File: src/rtl/decodificador_velocidad.sv
// Decodificador de velocidad: recovers a 3-bit speed pattern sent serially,
// one bit per window of a frame, where windows are defined by ranges of the
// frame position counter. Each frame is majority-decoded per window, and
// the block reports a frame as suspect when a window is empty or mixed.
//
// Handshake: valid is a one-clk strobe with no ready; v_dec and err change
// only on that strobe (or, for err, on a timeout) and hold otherwise.
module decodificador_velocidad #(
  parameter int UMBRAL_MEDIO = 250,
  parameter int UMBRAL_ALTO  = 350,
  parameter int CW           = 16
) (
  input  logic       clk,
  input  logic       rst_n,
  input  logic [8:0] contador,
  input  logic       in,
  output logic [2:0] v_dec,
  output logic       valid,
  output logic       err,
  output logic       sync
);

  typedef enum logic {
    S_SYNC = 1'b0,
    S_RUN  = 1'b1
  } state_t;

  localparam logic [8:0] U_MED  = 9'(UMBRAL_MEDIO);
  localparam logic [8:0] U_ALTO = 9'(UMBRAL_ALTO);
  localparam logic [9:0] T_LAST = 10'd1023;

  state_t        state, state_nx;
  logic [8:0]    c_s, c_prev;
  logic [1:0]    win;
  logic          wrap;
  logic          timeout;
  logic [9:0]    tcnt;
  logic [CW-1:0] ones  [3];
  logic [CW-1:0] total [3];
  logic [2:0]    dec;
  logic [2:0]    bad;

  // Delay contador by one clk so it lines up with the serial bit.
  always_ff @(posedge clk or negedge rst_n) begin
    if (!rst_n) begin
      c_s    <= '0;
      c_prev <= '0;
    end else begin
      c_s    <= contador;
      c_prev <= c_s;
    end
  end

  // Window of the current sample, frame-start detection and timeout condition.
  always_comb begin
    win = 2'd0;
    if (c_s >= U_ALTO)      win = 2'd2;
    else if (c_s >= U_MED)  win = 2'd1;
    wrap    = (c_s < c_prev);
    timeout = (state == S_RUN) && !wrap && (tcnt == T_LAST);
  end

  // State register.
  always_ff @(posedge clk or negedge rst_n) begin
    if (!rst_n) state <= S_SYNC;
    else        state <= state_nx;
  end

  // Next state: first wrap locks on, a long gap without wraps drops lock.
  always_comb begin
    state_nx = state;
    case (state)
      S_SYNC:  if (wrap) state_nx = S_RUN;
      S_RUN:   if (timeout) state_nx = S_SYNC;
      default: state_nx = S_SYNC;
    endcase
  end

  assign sync = (state == S_RUN);

  // Count consecutive wrap-free clks while locked.
  always_ff @(posedge clk or negedge rst_n) begin
    if (!rst_n)                           tcnt <= '0;
    else if ((state == S_RUN) && !wrap)   tcnt <= tcnt + 10'd1;
    else                                  tcnt <= '0;
  end

  // Per-window sample counters; a wrap starts a new frame with its own sample.
  always_ff @(posedge clk or negedge rst_n) begin
    if (!rst_n) begin
      for (int w = 0; w < 3; w++) begin
        ones[w]  <= '0;
        total[w] <= '0;
      end
    end else begin
      for (int w = 0; w < 3; w++) begin
        if (wrap) begin
          total[w] <= (win == 2'(w)) ? CW'(1) : '0;
          ones[w]  <= ((win == 2'(w)) && in) ? CW'(1) : '0;
        end else if (timeout) begin
          total[w] <= '0;
          ones[w]  <= '0;
        end else if ((state == S_RUN) && (win == 2'(w))) begin
          if (total[w] != '1)          total[w] <= total[w] + CW'(1);
          if (in && (ones[w] != '1))   ones[w]  <= ones[w] + CW'(1);
        end
      end
    end
  end

  // Strict-majority decode and per-window sanity of the frame being closed.
  always_comb begin
    dec = '0;
    bad = '0;
    for (int w = 0; w < 3; w++) begin
      dec[w] = ({ones[w], 1'b0} > {1'b0, total[w]});
      bad[w] = (total[w] == '0) || ((ones[w] != '0) && (ones[w] != total[w]));
    end
  end

  // Publish the decoded frame on a wrap while locked; flag lost lock on timeout.
  always_ff @(posedge clk or negedge rst_n) begin
    if (!rst_n) begin
      v_dec <= '0;
      err   <= 1'b0;
      valid <= 1'b0;
    end else begin
      valid <= 1'b0;
      if ((state == S_RUN) && wrap) begin
        v_dec <= dec;
        err   <= |bad;
        valid <= 1'b1;
      end else if (timeout) begin
        err <= 1'b1;
      end
    end
  end

endmodule

File: config.mk
export PLATFORM = asap7
export DESIGN_NAME = decodificador_velocidad
export DESIGN_NICKNAME = d
export VERILOG_FILES = /design/src/rtl/decodificador_velocidad.sv
export SDC_FILE = /design/constraint.sdc
export NUM_CORES = 1
export LEC_CHECK = 0
export ABC_AREA = 1
export ABC_CLOCK_PERIOD_IN_PS = 410
export BUFFER_PORTS_ARGS = -buffer_cell BUFx4_ASAP7_75t_R
export CORE_UTILIZATION = 64
export CORNER = TC
export CTS_CLUSTER_SIZE = 20
export DETAILED_ROUTE_END_ITERATION = 10
export GPL_TIMING_DRIVEN = 0
export PLACE_DENSITY = 0.92
export SYNTH_ARGS = -nofsm -noshare
export SYNTH_HDL_FRONTEND = slang
export SYNTH_SLANG_ARGS = --single-unit
File: constraint.sdc
# times in ps, capacitances in fF
create_clock -name clk -period 410 [get_ports clk]
set_clock_uncertainty 20 [all_clocks]
set_input_delay 41 -clock clk [delete_from_list [all_inputs] [get_ports clk]]
set_output_delay 41 -clock clk [all_outputs]
set_load 0.5 [all_outputs]
==> results of run 1 <==
registers in the layout, summed over array words and instances, names as in the netlist:
| signal | cells |
|---|---|
| v_dec | 3 |
| sync | 1 |
| err | 1 |
| c_s | 9 |
| ones | 48 |
| valid | 1 |
| tcnt | 10 |
| c_prev | 9 |
| total | 48 |
kinds of logic (layout without fill, tap and decap cells):
family | after synthesis | in the layout | share of synthesized area [%]
AND/OR/NAND/NOR | 444 | 444 | 31.0
AO/OA/AOI/OAI | 200 | 200 | 16.6
buffers and inverters | 198 | 298 | 7.64
flip-flops | 130 | 130 | 35.3
XOR/XNOR | 78 | 78 | 8.96
adder cells (fa/ha/maj) | 5 | 5 | 0.470
other | 1 | 130 | 0.0313
timing repair:
item                                    in CTS  in global routing
endpoints found under the setup margin       0                 41
endpoints found under the hold margin       10                 25
hold buffers                                37                  5
setup buffers                                0                  7
gates resized for setup                      0                  1
area by class of cell:
class                      instances  area share [%]
clock buffer                      17            2.09
tie                              130            3.52
multi-input combinational        727            49.3
sequential                       130            30.5
clock inverter                    15            2.05
tap                              108            1.95
timing repair buffer              68            3.93
inverter                         148            4.12
buffer                            50            2.49
power breakdown:
part	total, mW	internal, mW	switching, mW
clock network	0.406	0.200	0.206
registers	0.266	0.248	0.0178
logic	0.214	0.0917	0.122
synth_stat cells, types with 6 or more instances:
master       count  area share [%]
AO22x1           9            0.85
OR2x2            8            0.50
BUFx3            7            0.44
AND4x1          44             3.2
OR4x1           12            0.88
XOR2x2          22             2.5
BUFx2           38             2.0
NOR2x1          94             5.9
OAI21x1         48             4.0
OR3x1           21             1.3
AO21x1          34             2.1
OA21x2          25             1.8
AND3x1          56             3.5
INVx1          138             4.3
OAI22x1          6            0.63
AOI22x1         16             1.7
INVx2            9            0.38
DFFASRHQNx1    130              35
NAND3x1         21             2.4
AOI21x1         52             4.3
NAND2x1        126             7.9
XNOR2x2         56             6.4
NOR3x1          20             2.3
AND2x2          31             1.9
final timing paths:
| kind | from | endpoint | slack, ps | cells past startpoint |
|---|---|---|---|---|
| worst max-delay path | tcnt[1] | total[30] | 9 | 11 |
| worst min-delay path | contador[2] | c_s[2] | 6 | 5 |
| worst max register to register | tcnt[1] | total[30] | 9 | 11 |
| worst min register to register | c_s[0] | c_prev[0] | 33 | 1 |
| max in group asynchronous | rst_n | total[26] | 254 | 7 |
| min in group asynchronous | rst_n | tcnt[4] | 18 | 6 |
worst register-to-register path, stage delays in order (launching register included):
cell,delay [ps]
DFFASRHQNx1,68
NOR2x1,24
AND2x2,30
NAND2x2,16
NOR2x1,20
AND2x2,27
NAND2x1,24
OAI22x1,31
INVx2,24
BUFx6f,29
BUFx3,34
AND3x1,33
metal layers:
layer	track usage, %	up-vias
M5	2.07	0
M2	28.5	5714
M4	2.24	62
M3	28.9	852
M7	0	-
M1	-	3760
M6	0	0
per-stage QoR:
step / util (%) / cell area (sq um) / TNS, ps
after detailed placement: 70.1 / 150 / 0
after global placement: 70.1 / 150 / 0
after CTS: 74.5 / 159 / 0
after global routing: 75.4 / 161 / -4.89
after floorplan: - / 145 / 0
final: 75.4 / 161 / 0
==> results.cfg, run 1 <==
[status]
status = finished, final reports clean

[cts]
ctsRootBufferMaster = BUFx4
cts_buffer_depth = 2
insertion_delay_ps = 90
cts_sinks = 130
clk_pin_slew_ps = 23
cts_inserted_buffers = 17
tritoncts = built
htreeDepth = 4

[cells_and_area]
fillCellCount = 869
synthToLayoutAreaGrowth_pct = 15.6
nets = 1284
diodes = 0
regArea_sq_um = 49.3
final_common_cell = INVx1
drive_above_1_share_pct = 25.1
multi_input_area_sq_um = 79.6
final_cells = 1393
layout_common_cells = 138 x INVx1, 130 x DFFASRHQNx1, 130 x TIEHIx1

[floorplanning]
fp-row-count = 54
start_util_pct = 65.2
design.die.area_sq_um = 281
die_w_um = 16.8
num_io_pins = 18
core_sq_um = 214
die_y_um = 16.8

[critical_path]
worstSetupPathType = reg2reg
path_max_fanout = 10
crit_buf_inv = 3
crit_required_ps = 457
slowest_delay_ps = 68
cp_cell_sequence = NOR2x1, AND2x2, NAND2x2, NOR2x1, AND2x2, NAND2x1, OAI22x1, INVx2, BUFx6f, BUFx3, AND3x1
end_kind = register
cp_slowest_cell = DFFASRHQNx1
critPathArrivalTime_ps = 448
path_delay_family = simple AND/OR/NAND/NOR gates
critPathLaunchType = register

[logic_synthesis]
syn_area_sq_um = 140
synthFlopType = DFFASRHQNx1
synth-async-reset-ratio_pct = 100
ys_warn_count = 1
ys_types = 36
synth-seq-cells = 130
synth_cells = 1056
ys_seq_area_share_pct = 35.3
syn_area_per_cell_sq_um = 0.132

[power]
power.density_nw_per_um2 = 5490
p_leak_nw = 130
vdd_drop_max_mv = 2.68
total_power_uw = 886

[timing]
hold_slack_ps = 5.73
fin_crit_ps = 401
hold_viol = 0
drv_slew = 0
setup_ws_ps = 9.29
relSlewSlack_pct = 67.6
worst_pin_slew_ps = 104
min_period_over_period_pct = 97.7
setup_viol_count_final = 0
fmaxAchievable_ghz = 2.50

[route]
via_count = 10400
dr.pass1.iters = 4
wl_m2_um = 963
vias_per_cell = 7.46
drc = 0
drtIter0Drc = 220
totalWireLength_mm = 3.07
top_layer = M5
ant_nets = 0
wl_m4_um = 350
wl_m3_mm = 1.72
wire_per_inst_um = 2.21

[global_route]
grt_pass1_vias = 9348
grt-ovfl-total = 0
grt_max_degree = 131
grt_pass1_wl_mm = 4.69
track_usage_pct = 12.8

[placement]
placed_cells = 1310
place_congestion = 0.575
place.port_buffers = 17
hpwl_mm = 1.97
dp_slack_ps = 8.53

[worst_hold_path]
min_path_type = in2reg

[run]
cap_violations = 0
No activity file was read; power rests on OpenSTA's default activity.
==> run 2: changes to the inputs <==
--- a/config.mk
+++ b/config.mk
@@ -13,6 +13,7 @@
 export CTS_CLUSTER_SIZE = 20
 export DETAILED_ROUTE_END_ITERATION = 10
 export GPL_TIMING_DRIVEN = 0
+export MAX_ROUTING_LAYER = M5
 export PLACE_DENSITY = 0.92
 export SYNTH_ARGS = -nofsm -noshare
 export SYNTH_HDL_FRONTEND = slang
==> results.cfg, run 2 (same netlist as run 1, synthesis figures left out) <==
[timing]
min_period_over_period_pct = 97.3
relSlewSlack_pct = 66.3
worst_pin_slew_ps = 108
hold_slack_ps = 7.68
drv_slew = 0
hold_viol = 0
fin_crit_ps = 399
setup_viol_count_final = 0
fmaxAchievable_ghz = 2.51

[floorplanning]
start_util_pct = 65.2
design.die.area_sq_um = 281
die_w_um = 16.8
die_y_um = 16.8
core_sq_um = 214
fp-row-count = 54
num_io_pins = 18

[critical_path]
rr_startpoint = tcnt[0]
worstSetupPathType = reg2reg
crit_buf_inv = 3
slowest_delay_ps = 71
critPathLaunchType = register
rrSetupSlack_ps = 11
cp_slowest_cell = DFFASRHQNx1
path_max_fanout = 10
path_delay_family = simple AND/OR/NAND/NOR gates
worstRegToRegCells = 11
crit_required_ps = 456
end_kind = register
r2r-end = total[30]
critPathArrivalTime_ps = 445
cp_cell_sequence = NOR2x1, AND2x2, NAND2x2, NOR2x1, AND2x2, NAND2x1, OAI22x1, INVx2, BUFx6f, BUFx3, AND3x1

[cts]
cts_buffer_depth = 2
htreeDepth = 4
ctsRootBufferMaster = BUFx4
insertion_delay_ps = 89
tritoncts = built
cts_inserted_buffers = 17
clk_pin_slew_ps = 23
cts_sinks = 130

[global_route]
grt_pass1_wl_mm = 4.68
grt-ovfl-total = 0
track_usage_pct = 16.6
grt_max_degree = 131
grt_pass1_vias = 9329

[route]
drc = 0
wl_m2_um = 963
totalWireLength_mm = 2.93
dr.pass1.iters = 4
ant_nets = 0
wl_m4_um = 306
vias_per_cell = 7.33
drtIter0Drc = 220
wire_per_inst_um = 2.11
wl_m3_mm = 1.63
via_count = 10200

[worst_hold_path]
min_from = contador[1]
min_path_type = in2reg
min_to = c_s[1]
holdPathStages = 5

[cells_and_area]
nets = 1284
diodes = 0
top_regs = ones (48), total (48), tcnt (10)
drive_above_1_share_pct = 25.1
final_common_cell = INVx1
final_cells = 1393
stdcell_area_sq_um = 161
layout_common_cells = 138 x INVx1, 130 x DFFASRHQNx1, 130 x TIEHIx1
synthToLayoutAreaGrowth_pct = 15.6
fillCellCount = 863

[power]
power.density_nw_per_um2 = 5490
vdd_drop_max_mv = 3.23
p_leak_nw = 130

[placement]
place_congestion = 0.642
placed_cell_area_sq_um = 150
place.port_buffers = 17
placed_cells = 1310
hpwl_mm = 1.97

[status]
status = finished, final reports clean

[run]
cap_violations = 0
==> run 2: cell counts in the layout (fill, tap and decap cells not counted) <==
Identical to the previous run, type by type.
==> run 2: where the power goes <==
part,switching (mW),internal [mW]
clock,0.206,0.200
sequential,0.0178,0.248
combinational,0.121,0.0921
==> run 2: worst max-delay path by stage <==
stage / startpoint / endpoint / slack [ps] / depth (start not counted)
2_1_floorplan: ones[17] / ones[22] / 44 / 11
3_3_place_gp: ones[17] / ones[28] / 14 / 11
3_5_place_dp: ones[17] / ones[26] / 8 / 11
4_1_cts: ones[17] / ones[26] / 6 / 11
5_1_grt: tcnt[0] / total[30] / -0.8 / 11
6_report: tcnt[0] / total[30] / 11 / 11
==> run 2: worst register-to-register path: stages (launching register included) <==
cell and delay [ps]:
DFFASRHQNx1 71, NOR2x1 22, AND2x2 29, NAND2x2 16, NOR2x1 20, AND2x2 26
NAND2x1 23, OAI22x1 31, INVx2 24, BUFx6f 28, BUFx3 34, AND3x1 33
==> run 2: cell type report <==
cell class	instances	area, sq um	share of cell area, %
multi-input combinational	727	79.6	49.3
tap	108	3.15	1.95
inverter	148	6.65	4.12
timing repair buffer	68	6.34	3.93
clock inverter	15	3.31	2.05
buffer	50	4.02	2.49
sequential	130	49.3	30.5
clock buffer	17	3.37	2.09
tie	130	5.69	3.52
==> run 2: metal layers <==
layer / vias up / share of wire (%) / track usage [%]
M1: 3760 / - / -
M4: 44 / 10 / 2.25
M6: 0 / 0 / -
M3: 735 / 56 / 28.9
M2: 5665 / 33 / 28.4
M5: 0 / 1.2 / 2.09
M7: - / 0 / -
==> run 2: what timing repair did <==
| item | in CTS | in global routing |
|---|---|---|
| gates resized for setup | 0 | 1 |
| setup endpoints to repair | 0 | 39 |
| endpoints found under the hold margin | 10 | 47 |
| setup buffers | 0 | 7 |
| hold buffers | 37 | 5 |
==> run 2: per-stage QoR <==
step | TNS (ps) | total power, mW | setup slack [ps] | utilization [%]
5_1_grt | -0.789 | 0.907 | -0.789 | 75.4
4_1_cts | 0 | 0.870 | 6.39 | 74.5
6_report | 0 | 0.885 | 11.0 | 75.4
3_3_place_gp | 0 | 0.464 | 13.5 | 70.1
3_5_place_dp | 0 | 0.467 | 8.42 | 70.1
2_1_floorplan | 0 | 0.425 | 44.3 | -
==> run 3: changes to the inputs <==
--- a/config.mk
+++ b/config.mk
@@ -13,8 +13,9 @@
 export CTS_CLUSTER_SIZE = 20
 export DETAILED_ROUTE_END_ITERATION = 10
 export GPL_TIMING_DRIVEN = 0
-export MAX_ROUTING_LAYER = M5
 export PLACE_DENSITY = 0.92
+export SETUP_SLACK_MARGIN = 15.0
 export SYNTH_ARGS = -nofsm -noshare
 export SYNTH_HDL_FRONTEND = slang
 export SYNTH_SLANG_ARGS = --single-unit
+export TNS_END_PERCENT = 1
==> results.cfg, run 3 (same netlist as run 1, synthesis figures left out) <==
[placement]
placed_cell_area_sq_um = 150
place_congestion = 0.575
place.port_buffers = 17
hpwl_mm = 1.97
dp_slack_ps = 8.53
placed_cells = 1310

[worst_hold_path]
holdPathStages = 5
min_path_type = in2reg
min_from = contador[1]
min_to = c_s[1]

[timing]
fmaxAchievable_ghz = 2.52
setup_viol_count_final = 0
rsz0062_at_grt = true
min_period_over_period_pct = 96.6
drv_slew = 0
setup_ws_ps = 13.8
worst_pin_slew_ps = 103
relSlewSlack_pct = 67.7
fin_crit_ps = 396
hold_viol = 0
final.setup.tns_ps = 0

[global_route]
grt_pass1_wl_mm = 4.70
grt_max_degree = 131
grt_pass1_vias = 9391
track_usage_pct = 12.8
grt-ovfl-total = 0

[cells_and_area]
layout_common_cells = 137 x INVx1, 130 x DFFASRHQNx1, 130 x TIEHIx1
drive_above_1_share_pct = 25.6
post-route-util_pct = 75.7
stdcell_area_sq_um = 162
diodes = 0
final_common_cell = INVx1
nets = 1291
synthToLayoutAreaGrowth_pct = 16.2
fillCellCount = 849
top_regs = ones (48), total (48), tcnt (10)
final_cells = 1400

[power]
power.density_nw_per_um2 = 5510
p_leak_nw = 131
vdd_drop_max_mv = 3.21

[route]
dr.pass1.iters = 4
wl_m2_um = 952
drtIter0Drc = 253
wire_per_inst_um = 2.17
wl_m3_mm = 1.69
ant_nets = 0
drc = 0
wl_m4_um = 352
vias_per_cell = 7.40
via_count = 10400
totalWireLength_mm = 3.04

[critical_path]
slowest_delay_ps = 68
critPathLaunchType = register
worstSetupPathType = reg2reg
rr_startpoint = tcnt[0]
cp_slowest_cell = DFFASRHQNx1
worstRegToRegCells = 10
r2r-end = ones[28]
path_delay_family = simple AND/OR/NAND/NOR gates
rrSetupSlack_ps = 14
critPathArrivalTime_ps = 440
cp.depth = 10
path_max_fanout = 10
crit_required_ps = 454
end_kind = register
cp_cell_sequence = NOR2x1, AND2x2, NAND2x2, NOR2x1, AND2x2, NAND2x1, OAI22x1, BUFx2, BUFx3, AOI21x1
crit_buf_inv = 2

[floorplanning]
die_y_um = 16.8
die_w_um = 16.8
num_io_pins = 18
fp-row-count = 54
design.die.area_sq_um = 281
core_sq_um = 214
start_util_pct = 65.2

[cts]
cts_inserted_buffers = 17
clk_pin_slew_ps = 22
cts_sinks = 130
tritoncts = built
htreeDepth = 4
insertion_delay_ps = 88
ctsRootBufferMaster = BUFx4
cts_buffer_depth = 2

[status]
status = finished, final reports clean

[run]
cap_violations = 0
==> run 3: cell types whose count changed in the layout (fill, tap and decap cells not counted), sizes merged <==
cell  delta
BUF      +7
==> run 3: how the worst max path moves through the flow <==
stage	slack, ps	end	startpoint
after global placement	14	ones[28]	ones[17]
after detailed placement	9	ones[26]	ones[17]
after CTS	14	total[30]	tcnt[0]
after global routing	1	ones[28]	tcnt[0]
after floorplan	44	ones[22]	ones[17]
final	14	ones[28]	tcnt[0]
==> run 3: layout make-up <==
| cell class | count | area, sq um | share of cell area (%) |
|---|---|---|---|
| buffer | 50 | 4.13 | 2.54 |
| clock buffer | 17 | 3.37 | 2.08 |
| clock inverter | 15 | 3.31 | 2.04 |
| inverter | 148 | 6.66 | 4.11 |
| multi-input combinational | 727 | 79.6 | 49.1 |
| sequential | 130 | 49.3 | 30.4 |
| tap | 108 | 3.15 | 1.94 |
| tie | 130 | 5.69 | 3.51 |
| timing repair buffer | 75 | 6.95 | 4.29 |
==> run 3: worst reg2reg max path, stage by stage, from the launching register on <==
cell and delay (ps):
DFFASRHQNx1 68, NOR2x1 22, AND2x2 30, NAND2x2 16
NOR2x1 20, AND2x2 27, NAND2x1 23, OAI22x1 31
BUFx2 47, BUFx3 44, AOI21x1 24
==> run 3: metrics by stage <==
| stage | hold slack [ps] | power [mW] |
|---|---|---|
| final | 9.09 | 0.894 |
| after detailed placement | 32.4 | 0.467 |
| after global placement | 32.3 | 0.464 |
| after global routing | 5.90 | 0.915 |
| after CTS | 1.05 | 0.872 |
| after floorplan | -0.163 | 0.425 |
==> run 3: report_power, final <==
part | total, mW | switching [mW] | internal [mW]
sequential | 0.265 | 0.0175 | 0.248
combinational | 0.221 | 0.125 | 0.0965
clock | 0.407 | 0.207 | 0.200
==> run 3: what timing repair did <==
| action | in CTS | in global routing |
|---|---|---|
| gates resized for setup | 1 | 7 |
| setup buffers | 4 | 10 |
| endpoints found under the hold margin | 10 | 25 |
| hold buffers | 37 | 5 |
| endpoints found under the setup margin | 11 | 75 |
| pin swaps | 1 | 2 |
==> run 3: layer usage <==
| layer | track usage, % | part of all wire (%) | up-vias |
|---|---|---|---|
| M7 | 0 | 0 | - |
| M6 | 0 | 0 | 0 |
| M5 | 2.00 | 1.6 | 0 |
| M4 | 2.31 | 12 | 55 |
| M3 | 29.1 | 55 | 788 |
| M2 | 28.5 | 31 | 5749 |
| M1 | - | - | 3774 |
